### src/rtl/fp_unit_share_arbiter.sv
// Round-robin arbiter that time-shares one fp unit between N_REQ requesters.
// One operation is in flight at a time, and a watchdog aborts hung operations.
module fp_unit_share_arbiter #(
  parameter int DBL_WIDTH   = 64,
  parameter int N_REQ       = 4,
  parameter int IDX_W       = $clog2(N_REQ),
  parameter int TIMEOUT_CYC = 255
) (
  input  logic                       clk,
  input  logic                       rst_n,
  input  logic [N_REQ-1:0]           req_valid,
  input  logic [N_REQ*DBL_WIDTH-1:0] req_a,
  input  logic [N_REQ*DBL_WIDTH-1:0] req_b,
  output logic [N_REQ-1:0]           req_ack,
  output logic [N_REQ-1:0]           rsp_valid,
  output logic [DBL_WIDTH-1:0]       rsp_data,
  output logic                       unit_valid,
  input  logic                       unit_ready,
  output logic [DBL_WIDTH-1:0]       unit_a,
  output logic [DBL_WIDTH-1:0]       unit_b,
  input  logic                       unit_finish,
  input  logic [DBL_WIDTH-1:0]       unit_result,
  output logic                       busy,
  output logic [IDX_W-1:0]           owner_id,
  output logic                       timeout_err
);

  localparam logic [15:0]      TIMER_LAST = 16'(TIMEOUT_CYC - 1);
  localparam logic [IDX_W-1:0] LAST_INIT  = IDX_W'(N_REQ - 1);

  typedef enum logic [1:0] {IDLE, ISSUE, WAIT} state_t;

  state_t           state;
  logic [IDX_W-1:0] last_grant;
  logic [15:0]      timer;
  logic             grant_found;
  logic [IDX_W-1:0] grant_idx;
  logic [IDX_W-1:0] cand;

  // Search upward from the requester after the last grant, wrapping once.
  always_comb begin
    grant_found = 1'b0;
    grant_idx   = '0;
    cand        = '0;
    for (int k = 1; k <= N_REQ; k++) begin
      cand = IDX_W'((int'(last_grant) + k) % N_REQ);
      if (!grant_found && req_valid[cand]) begin
        grant_found = 1'b1;
        grant_idx   = cand;
      end
    end
  end

  always_ff @(posedge clk) begin
    if (!rst_n) begin
      state       <= IDLE;
      req_ack     <= '0;
      rsp_valid   <= '0;
      rsp_data    <= '0;
      unit_valid  <= 1'b0;
      unit_a      <= '0;
      unit_b      <= '0;
      busy        <= 1'b0;
      owner_id    <= '0;
      timeout_err <= 1'b0;
      last_grant  <= LAST_INIT;
      timer       <= '0;
    end else begin
      req_ack    <= '0;
      rsp_valid  <= '0;
      unit_valid <= 1'b0;
      case (state)
        IDLE: begin
          if (grant_found) begin
            owner_id <= grant_idx;
            unit_a   <= req_a[int'(grant_idx)*DBL_WIDTH +: DBL_WIDTH];
            unit_b   <= req_b[int'(grant_idx)*DBL_WIDTH +: DBL_WIDTH];
            state    <= ISSUE;
            busy     <= 1'b1;
          end
        end
        ISSUE: begin
          if (unit_ready) begin
            unit_valid        <= 1'b1;
            req_ack[owner_id] <= 1'b1;
            timer             <= '0;
            state             <= WAIT;
          end
        end
        WAIT: begin
          // A finish on the watchdog's final cycle still completes normally.
          if (unit_finish) begin
            rsp_data            <= unit_result;
            rsp_valid[owner_id] <= 1'b1;
            last_grant          <= owner_id;
            state               <= IDLE;
            busy                <= 1'b0;
          end else if (timer == TIMER_LAST) begin
            timeout_err <= 1'b1;
            last_grant  <= owner_id;
            state       <= IDLE;
            busy        <= 1'b0;
          end else begin
            timer <= timer + 16'd1;
          end
        end
        default: begin
          state <= IDLE;
          busy  <= 1'b0;
        end
      endcase
    end
  end

endmodule

### config.mk
export PLATFORM = asap7
export DESIGN_NAME = fp_unit_share_arbiter
export DESIGN_NICKNAME = d
export VERILOG_FILES = /design/src/rtl/fp_unit_share_arbiter.sv
export SDC_FILE = /design/constraint.sdc
export NUM_CORES = 1
export LEC_CHECK = 0
export BUFFER_PORTS_ARGS = -buffer_cell BUFx2_ASAP7_75t_R
export CELL_PAD_IN_SITES_DETAIL_PLACEMENT = 0
export CELL_PAD_IN_SITES_GLOBAL_PLACEMENT = 1
export CORE_MARGIN = 1
export CORE_UTILIZATION = 30
export CORNER = WC
export DETAILED_ROUTE_END_ITERATION = 7
export GPL_TIMING_DRIVEN = 0
export PLACE_DENSITY = 0.78
export SKIP_LAST_GASP = 1
export SLEW_MARGIN = 25
export SYNTH_ARGS = -nofsm -noshare
export SYNTH_HDL_FRONTEND = slang
export SYNTH_SLANG_ARGS = --single-unit
### constraint.sdc
# times in ps, capacitances in fF
create_clock -name clk -period 465 [get_ports clk]
set_clock_uncertainty 15 [all_clocks]
set_input_delay 23.25 -clock clk [delete_from_list [all_inputs] [get_ports clk]]
set_output_delay 23.25 -clock clk [all_outputs]
set_load 1 [all_outputs]
Word-level counts from Yosys, hierarchy flattened --
Cells that the tools add are included.
Word-level totals: input bits 584, word-level logic and storage cells 89, bits in registers 225, output and inout port bits 205
Operators by class: reductions and logical operators 20, multiplexer cells 34, add/sub/neg operators 5, $lt $le $gt $ge 6, bitwise logic cells 2, eq/ne operators 8, shifts and indexed selects 2
Operator list (count):
- 256-bit by 9-bit variable part select with 64-bit output | 2
- 16-bit 2-to-1 mux | 3
- 16-bit one-hot mux with 2 select lines | 1
- 2-bit 2-to-1 mux | 10
- 16-bit by 1-bit adder with 16-bit output, second input constant | 1
- 16-bit by 8-bit == test with 1-bit output, second input constant | 1
- 2-bit by 3-bit < comparator with 1-bit output, second input constant | 5
- 3-bit AND reduction | 5
- 1-bit 2-to-1 mux | 13
- 1-bit binary-select mux with 2-bit select | 4
- 2-bit inequality test, second input constant | 4
- 2-bit AND reduction | 4
- 2-bit one-hot mux with 3 select lines | 1
- 2-bit by 1-bit adder with 2-bit output, second input constant | 2
- 2-bit adder, second input constant | 2
- 1-bit logical AND | 4
- 4-bit AND reduction | 1
- 2-bit nonzero test | 2
- 1-bit logical NOT | 3
- 3-bit inequality test, second input constant | 1
- 1-bit one-hot mux with 3 select lines | 1
- 1-bit demux with 2-bit select | 1
- 2-bit by 1-bit == test with 1-bit output, second input constant | 1
- 2-bit == test, second input constant | 1
- 3 further kinds | 4

Logic depth before layout (Yosys ltp) --
Gate-level depths: netlist (run 1).
word-level depth 15, depth in mapped cells 9, depth with buffers taken out 6

Least setup slack after synthesis (run 1) --
OpenSTA, ideal clock, no wires.
path type reg-to-reg, start point register last_grant[0], end point register unit_b[16], stages on the path, launching flop included 9, data required time 422.7 ps, clock period less this slack 463.2 ps, path buffers 3, setup slack 1.8 ps, data arrival time 420.9 ps, setup time 27.3 ps, cell sequence DFFHQNx1 -> AO22x1 -> AOI22x1 -> BUFx3 -> BUFx2 -> AND3x1 -> AO21x1 -> OA211x2 -> BUFx3
On the way: longest elaborated chain between the ends 14, elaborated cells on any way between the ends 28, classes of those cells add/sub: 4; shift: 1; mux: 16; reduce/logical: 7
RTL lines:
- from (decl) | RTL line 34 | logic [IDX_W-1:0] last_grant;
- from (signal assigned) | RTL line 95 | last_grant <= owner_id;
- from (signal assigned) | RTL line 100 | last_grant <= owner_id;
- 2-bit by 1-bit adder with 2-bit output | RTL line 46 | cand = IDX_W'((int'(last_grant) + k) % N_REQ);
- 1-bit binary-select mux with 2-bit select | RTL line 47 | if (!grant_found && req_valid[cand]) begin
- 1-bit 2-to-1 mux (implied by the code) | RTL line 47
- 1-bit 2-to-1 mux | RTL line 47
- 1-bit logical NOT | RTL line 47
- 1-bit logical AND | RTL line 47
- 1-bit 2-to-1 mux | RTL line 47
- 1-bit logical NOT | RTL line 47
- 1-bit logical AND | RTL line 47
- 1-bit 2-to-1 mux | RTL line 47
- 1-bit logical NOT | RTL line 47
- 1-bit logical AND | RTL line 47
- 2-bit 2-to-1 mux or 1-bit 2-to-1 mux (tied branches) | RTL line 47
- 256-bit by 9-bit variable part select with 64-bit output or 2-bit AND reduction (tied branches)
- to (signal assigned) | RTL line 77 | unit_b <= req_b[int'(grant_idx)*DBL_WIDTH +: DBL_WIDTH];
- to (decl) | RTL line 20 | output logic [DBL_WIDTH-1:0] unit_b,
Several ways; a longest one is shown, not always the timed one. The select of a mux whose other input is x is not followed. A chain may end at the register's enable or synchronous reset.

Worst setup path in the final report (run 1) --
start point register last_grant[0], end point register unit_b[27]
The elaborated chain is that of the path after synthesis.

==> flow_summary.ini, run 1 <==
[status]
status = complete, but fails checks
violations = negative setup slack

[worst_setup_path]
crit_path_start_kind = flip-flop
crit_required_ps = 565
worstSetupPathType = flip-flop to flip-flop
cp-end-kind = flip-flop
reg2reg_slack_ps = -56
cpPeakStageDelay_ps = 108
r2r_cells = 8
cp_max_fo = 10
critPathSlowestCell = DFFHQNx1
critPathArrivalTime_ps = 621
crit_top_cell = OA211x2
cp_cell_sequence = AO21x1, OA211x2, BUFx12f, BUFx4f, AND2x2, AO221x1, OA211x2, OA21x2

[clock_network]
cts_num_sinks = 225
clockBufferDepth = 3
cts_tree = built
cts.clk_slew.worst_paths_ps = 27
htreeDepth = 1
clockRootBuffer = BUFx8
cts_made_buffers = 16
clock_latency_ps = 125

[global_routing]
track_usage_pct = 12.6
first_global_vias = 21000
grt_first_pass_wirelength_um = 12700
grt_start_max_net_pins = 23
grt_overflow_total = 0

[die]
die_area_um2 = 824
initial_core_util_pct = 30.3
core_um2 = 706
rows = 98
dieWidth_um = 28.7
die_h_um = 28.7
io_pins = 789

[detailed_routing]
ant_nets = 0
dr.pass1.iters = 4
routed-via-count = 21900
drt-initial-drc-count = 492
avgRoutedWirePerCell_um = 2.85
remaining_drc_errors = 0
avgViaCountPerCell = 6.92
wirelength_um = 9040

[timing]
setup_slack_ps = -56.2
rsz0062_at_grt = yes
period_needed_ps = 521
maxSlewViolCount = 0
fin_crit_sh_pct = 112
fmaxAchievable_mhz = 1920
setup_viol = 131
hold_viol_final = 0
max-slew-margin-rel_pct = 70.5
tightestPinTransition_ps = 94.5

[layout]
final_cell_mix = BUFx2, DFFHQNx1, INVx1
fin_nets = 3493
layout_commonest_cell = BUFx2
antenna_cells = 0
area_growth_pct = 45.1
drive_gt1_share_pct = 69.4
fin_area_um2 = 311
nFillCells = 3507

[flow_run]
max_cap_viol_count = 0

[min_path]
hold_depth = 4
hold_class = input pin to flip-flop

[logic_synthesis]
seq_area_frac_synth_pct = 30.7
syn-cell-area_um2 = 214
synth_cell_types = 30
avgSynthCellArea_um2 = 0.118
synth_cells = 1812
yosys_register_bits = 225
synth.net_count = 2396
synth_flop_cell = DFFHQNx1
ys_async_sr_fraction_pct = 0
yosysWarnings = 1

[placement]
io_buffers = 787
placed_cell_area_um2 = 279
dp_hpwl_um = 7420
place_congestion = 0.622

[power]
leakagePower_nw = 4240
p_total_w = 0.00145
power_density_nw_per_um2 = 4670
ir_worst_vdd_mv = 2.76
-- power by group --
group | total [W] | switching [W] | internal (W)
combinational | 0.000506 | 0.000214 | 0.000288
sequential | 0.000527 | 0.0000179 | 0.000508
clock | 0.000418 | 0.000183 | 0.000235
-- sequential cells by signal (all words and copies together), names as in the netlist --
register and count:
rsp_valid 4, timer 16, busy 1, unit_valid 1, unit_a 64, timeout_err 1
last_grant 2, owner_id 2, req_ack 4, unit_b 64, state 2, rsp_data 64
-- per-stage QoR --
stage | setup slack, ps | hold slack (ps) | utilization [%] | instances | setup TNS [ps]
after floorplan | 1.80 | 42.9 | - | 1812 | 0
after global placement | -136 | 80.5 | 39.5 | 2845 | -12515
after detailed placement | -144 | 82.1 | 39.5 | 2845 | -13422
after CTS | -48.2 | 0.0218 | 43.8 | 3158 | -5275
after global routing | -64.6 | 0.0990 | 44.0 | 3165 | -7125
final | -56.2 | 4.48 | 44.0 | 3165 | -5766
-- path summary, 6_finish.rpt --
kind	to	from
setup / recovery	unit_b[27]	last_grant[0]
setup reg to reg	unit_b[27]	last_grant[0]
hold / removal	unit_a[1]	req_a[65]
hold reg to reg	timeout_err	timeout_err
-- what timing repair did --
| item | CTS | global route |
|---|---|---|
| pin swaps | 8 | 1 |
| resized for setup | 69 | 20 |
| hold buffers | 273 | 6 |
| setup buffers | 12 | 1 |
| gates cloned | 1 | 0 |
| hold endpoints to repair | 189 | 6 |
| setup endpoints to repair | 133 | 169 |
-- metal layers --
| layer | up-vias | routed length, um | track usage, % |
|---|---|---|---|
| M6 | 0 | 5 | 0.0223 |
| M3 | 1963 | 3740 | 22.6 |
| M5 | 6 | 645 | 5.29 |
| M4 | 456 | 1380 | 6.70 |
| M1 | 8306 | - | - |
| M2 | 11200 | 3270 | 27.8 |
| M7 | - | 0 | 0 |
-- worst max-delay path, delay by kind of cell, from the launching register on --
| family | cells | cell delay [ps] |
|---|---|---|
| AOI/OAI and AO/OA | 5 | 258 |
| buffers and inverters | 2 | 83 |
| DFF | 1 | 108 |
| and+or+nand+nor | 1 | 33 |
-- logic make-up after synthesis --
group           Yosys count  share of synthesized area (%)
xor+xnor                  9                          0.674
simple gates            468                           19.3
buf+inv                 505                           14.9
compound gates          605                           34.5
flops                   225                           30.7
-- cells in the mapped netlist, types with 6 or more instances --
cell | n | share of area [%]
DFFHQNx1 | 225 | 31
BUFx2 | 215 | 7.3
AO221x1 | 68 | 4.6
BUFx3 | 68 | 2.8
OR3x1 | 10 | 0.41
OR2x2 | 67 | 2.7
INVx1 | 215 | 4.4
OAI21x1 | 7 | 0.38
AO211x2 | 60 | 6.5
OA21x2 | 134 | 6.4
AND2x2 | 158 | 6.5
XOR2x2 | 6 | 0.45
AND3x1 | 135 | 5.5
AND4x1 | 6 | 0.29
OA211x2 | 197 | 11
AO21x1 | 134 | 5.5
NOR2x1 | 78 | 3.2
-- final cells by class --
class	count	area [um^2]	share of cell area, %
multi-input cells	1083	117	37.6
well taps	246	7.17	2.31
repair buffers	1079	79.2	25.5
clock inverters	6	1.50	0.483
flip-flops and latches	225	65.6	21.1
inverters	215	9.40	3.03
clock buffers	22	6.37	2.05
plain buffers	289	24.6	7.92
Note: power is estimated with default switching activity, not from simulation.
==> inputs of run 2 (changes only) <==
SKIP_LAST_GASP = unset   (was 1)
==> run 2 against run 1 <==
  * Highest routed layer unchanged
  * Total power grew 0.98%
  * Via count grew 0.60%
  * Non-clock buffer count increased by 22
  * Setup slack worse by 1.4 ps
  * Register-to-register slack is essentially flat
  * Wire length rose by 1.2%
  * Utilization increased by 0.59 points
  * Flip-flop and latch count unchanged
  * Sequential share of layout area down 0.28 points
  * The run still ends with negative setup slack unresolved
  * Largest cell class unchanged
  * Combinational power rose by 3%
==> flow_summary.ini, run 2 (synthesis gave the netlist of run 1 again) <==
[timing]
fmaxAchievable_mhz = 1910
setup_viol = 129
hold_viol_final = 0
holdWs_ps = 2.16
tightestPinTransition_ps = 98.6
timing.setup.tns_ps = -5512
setup_slack_ps = -57.7
rsz0062_at_grt = yes
period_needed_ps = 523
fin_crit_sh_pct = 112
maxSlewViolCount = 0
max-slew-margin-rel_pct = 69.2

[layout]
finalNonFillerCells = 3187
area_growth_pct = 47.1
fin_nets = 3515
multi_input_area_um2 = 117
largestRegisters = rsp_data (64), unit_a (64), unit_b (64)
antenna_cells = 0
nFillCells = 3519
final_cell_mix = BUFx2, DFFHQNx1, INVx1
seqCellArea_um2 = 65.6
drive_gt1_share_pct = 69.8
layout_commonest_cell = BUFx2

[placement]
dp.cells = 2845
place_congestion = 0.622
dp_slack_ps = -144
dp_hpwl_um = 7420
io_buffers = 787

[worst_setup_path]
cp_max_fo = 10
critPathBufInv = 3
crit_path_start_kind = flip-flop
cp_cell_sequence = BUFx6f, AO21x1, OA211x2, BUFx12f, BUFx3, AND2x2, AO221x1, OA211x2, OA21x2
reg2reg_slack_ps = -58
cpPeakStageDelay_ps = 80
cp-end-kind = flip-flop
critical_path.top_delay_family = compound AO/OA/AOI/OAI gates
crit_required_ps = 561
worstSetupPathType = flip-flop to flip-flop
critPathSlowestCell = DFFHQNx1
crit_top_cell = OA211x2
critPathArrivalTime_ps = 619

[power]
power_density_nw_per_um2 = 4650
leakagePower_nw = 4320
p_total_w = 0.00146
ir_worst_vdd_mv = 2.77

[global_routing]
grt_start_max_net_pins = 23
grt_overflow_total = 0
first_global_vias = 21000
grt_first_pass_wirelength_um = 12700
track_usage_pct = 12.6

[detailed_routing]
dr.pass1.iters = 4
dr_wl_m3_um = 3770
ant_nets = 0
remaining_drc_errors = 0
routed-via-count = 22000
wirelength_um = 9150
drt-initial-drc-count = 464
avgRoutedWirePerCell_um = 2.87
avgViaCountPerCell = 6.92
dr_wl_m4_um = 1420
drt-m2-wl_um = 3290

[die]
initial_core_util_pct = 30.3
die_area_um2 = 824
die_h_um = 28.7
core_um2 = 706
dieWidth_um = 28.7
rows = 98
io_pins = 789

[clock_network]
clockBufferDepth = 3
clockRootBuffer = BUFx8
cts_num_sinks = 225
htreeDepth = 1
cts_made_buffers = 16
clock_latency_ps = 125
cts_tree = built
cts.clk_slew.worst_paths_ps = 24

[flow_run]
max_cap_viol_count = 0

[min_path]
hold_class = input pin to flip-flop

[status]
status = complete, but fails checks
violations = negative setup slack
==> run 2: cell types whose count changed in the layout (fill, tap and decap cells not counted), sizes merged <==
cell,change
BUF,+22
==> run 2: layer usage <==
layer / up-vias / GRT usage, % / share of wire (%)
M1: 8350 / - / -
M2: 11200 / 27.8 / 36
M3: 1989 / 22.6 / 41
M4: 466 / 6.70 / 15
M5: 6 / 5.29 / 7.3
M6: 0 / 0.0223 / 0.055
M7: - / 0 / 0
==> run 2: layout make-up <==
class	count	area share, %
plain buffers	284	8.13
clock buffers	22	2.02
clock inverters	6	0.477
inverters	215	2.99
multi-input cells	1083	37.2
flip-flops and latches	225	20.8
well taps	246	2.28
repair buffers	1106	26.1
==> run 2: final timing paths <==
check,to,start,cells after the start
worst max-delay path,unit_a[12],last_grant[1],9
worst min-delay path,unit_a[63],req_a[127],4
worst max register to register,unit_a[12],last_grant[1],9
worst min register to register,timeout_err,timeout_err,2
==> run 2: power breakdown <==
group          total (W)  internal [W]  switching, W
Combinational   0.000520      0.000298      0.000218
Sequential      0.000527      0.000508     0.0000179
Clock           0.000419      0.000235      0.000183
Total            0.00146       0.00104      0.000419
==> run 2: worst register-to-register path, stage by stage, from the launching register on <==
cell      delay [ps]
DFFHQNx1          80
BUFx6f            37
AO21x1            42
OA211x2           62
BUFx12f           37
BUFx3             60
AND2x2            37
AO221x1           47
OA211x2           55
OA21x2            37
==> run 2: metrics by stage <==
| stage | instance area (um^2) | util [%] |
|---|---|---|
| 6_report | 315 | 44.6 |
| 5_1_grt | 315 | 44.6 |
| 4_1_cts | 310 | 43.9 |
| 3_5_place_dp | 279 | 39.5 |
| 3_3_place_gp | 279 | 39.5 |
| 2_1_floorplan | 214 | - |
==> run 2: timing repair <==
item                                   4_1_cts  5_1_grt
hold buffers                               273       21
endpoints found under the hold margin      189       11
setup endpoints to repair                  133      169
resized for setup                           85       72
cloned                                       1        7
setup buffers                               12        6
pin swaps                                    8       15
==> inputs of run 3 (changes only) <==
--- a/config.mk
+++ b/config.mk
@@ -20 +20,2 @@
 export SYNTH_SLANG_ARGS = --single-unit
+export TNS_END_PERCENT = 50
==> constraint.sdc (replaced) <==
# times in ps, capacitances in fF
create_clock -name clk -period 440 [get_ports clk]
set_clock_uncertainty 15 [all_clocks]
set_input_delay 132 -clock clk [delete_from_list [all_inputs] [get_ports clk]]
set_output_delay 132 -clock clk [all_outputs]
set_load 1 [all_outputs]
==> run 3 against run 2 <==
  * The flow still finishes with violations (negative setup slack)
  * Largest cell class unchanged
  * Sequential share of layout area increased by 1.8 points
  * First-iteration DRC count decreased by 16%
  * Sequential power increased by 5.7%
  * Critical endpoint is now unit_a[36]
  * Non-clock buffer count decreased by 305
  * Flip-flop and latch count unchanged
  * Via count decreased by 7.0%
  * Utilization decreased by 3.5 points
  * Die area unchanged
==> flow_summary.ini, run 3 (synthesis gave the netlist of run 1 again) <==
[global_routing]
grt_start_max_net_pins = 23
grt_overflow_total = 0
first_global_vias = 19400
track_usage_pct = 12.1
grt_first_pass_wirelength_um = 12100

[timing]
tightestPinTransition_ps = 91.2
hold_viol_final = 0
period_needed_ps = 517
fmaxAchievable_mhz = 1930
setup_viol = 131
fin_crit_sh_pct = 118
rsz0062_at_grt = yes
timing.setup.tns_ps = -8522
setup_slack_ps = -77.2
max-slew-margin-rel_pct = 71.5
maxSlewViolCount = 0

[die]
core_um2 = 706
initial_core_util_pct = 30.3
dieWidth_um = 28.7
rows = 98
die_area_um2 = 824
io_pins = 789
die_h_um = 28.7

[clock_network]
cts.clk_slew.worst_paths_ps = 23
clockBufferDepth = 3
hold_buffers = 0
htreeDepth = 1
cts_tree = built
clockRootBuffer = BUFx8
cts_made_buffers = 15
cts_num_sinks = 225
clock_latency_ps = 124

[power]
leakagePower_nw = 4010
ir_worst_vdd_mv = 2.90
power_density_nw_per_um2 = 4950

[detailed_routing]
drt-initial-drc-count = 392
avgRoutedWirePerCell_um = 3.02
remaining_drc_errors = 0
wirelength_um = 8700
routed-via-count = 20500
dr.pass1.iters = 4
avgViaCountPerCell = 7.12
ant_nets = 0

[flow_run]
max_cap_viol_count = 0

[worst_setup_path]
reg2reg_slack_ps = -77
critPathArrivalTime_ps = 613
crit_path_start_kind = flip-flop
r2r_cells = 8
crit_required_ps = 536
worstReg2RegStart = last_grant[0]
cp_max_fo = 10
cp-end-kind = flip-flop
worstSetupPathType = flip-flop to flip-flop
r2r-end = unit_a[36]

[placement]
place_congestion = 0.620
dp_hpwl_um = 7300
io_buffers = 787

[min_path]
hold_class = input pin to flip-flop
hold_depth = 3
worst_hold_path.endpoint = req_ack[3]
min_from = unit_ready

[layout]
fin_util_pct = 41.1
area_growth_pct = 35.4
final_cell_mix = BUFx2, DFFHQNx1, INVx1
antenna_cells = 0
fin_nets = 3208
drive_gt1_share_pct = 66.4
largestRegisters = rsp_data (64), unit_a (64), unit_b (64)
nFillCells = 3766
layout_commonest_cell = BUFx2

[status]
status = complete, but fails checks
violations = negative setup slack
## run 3: power by group
part / total (W) / internal (W) / switching, W / leakage [nW]
registers: 0.000557 / 0.000537 / 0.0000189 / 610
logic: 0.000504 / 0.000286 / 0.000216 / 3290
clock network: 0.000374 / 0.000197 / 0.000177 / 118
total: 0.00144 / 0.00102 / 0.000412 / 4010
## run 3: stage by stage
step | cell area, um^2 | setup slack, ps | std cells | total power, W | hold slack [ps]
4_1_cts | 289 | -72.9 | 2877 | 0.00144 | 50.8
5_1_grt | 290 | -91.4 | 2879 | 0.00148 | 52.6
6_report | 290 | -77.2 | 2879 | 0.00144 | 59.6
3_3_place_gp | 281 | -195 | 2845 | 0.00107 | 86.2
2_1_floorplan | 216 | -41.8 | 1812 | 0.000890 | 82.9
3_5_place_dp | 281 | -193 | 2845 | 0.00107 | 86.5
## run 3: what timing repair did
action,in CTS,in global routing
resized for setup,55,19
pin swaps,16,21
setup endpoints to repair,187,192
cloned,0,1
setup buffers,6,1
## run 3: final cells by class
class	count	area (um^2)	share of cell area [%]
Clock buffer	22	5.28	1.82
Tap cell	246	7.17	2.47
Clock inverter	4	0.408	0.141
Multi-Input combinational cell	1082	117	40.4
Sequential cell	225	65.6	22.6
Buffer	290	26.4	9.12
Inverter	215	9.52	3.28
Timing Repair Buffer	795	58.3	20.1
## run 3: how the worst max path moves through the flow
stage,start,endpoint,slack (ps)
finish,last_grant[0],unit_a[36],-77
global route,last_grant[0],unit_a[33],-91
CTS,last_grant[1],unit_b[15],-73
detailed placement,req_valid[2],unit_a[61],-193
global placement,req_valid[2],unit_a[61],-195
floorplan,req_valid[2],unit_a[62],-42
## run 3: critical path, cell delays in order, from the launching register on
cell      delay (ps)
DFFHQNx1         105
AO21x1            53
OA211x2           62
BUFx4f            47
BUFx4f            47
AND2x2            33
AO21x1            36
OA211x2           55
OA21x2            38
## run 3: layer usage
layer	up-vias	wire, um	global-route usage [%]	part of all wire [%]
M6	2	0	0	0
M4	471	1380	7.16	16
M5	6	654	5.20	7.5
M1	7734	-	-	-
M7	-	0	0	0
M2	10600	3130	26.3	36
M3	1714	3540	21.3	41
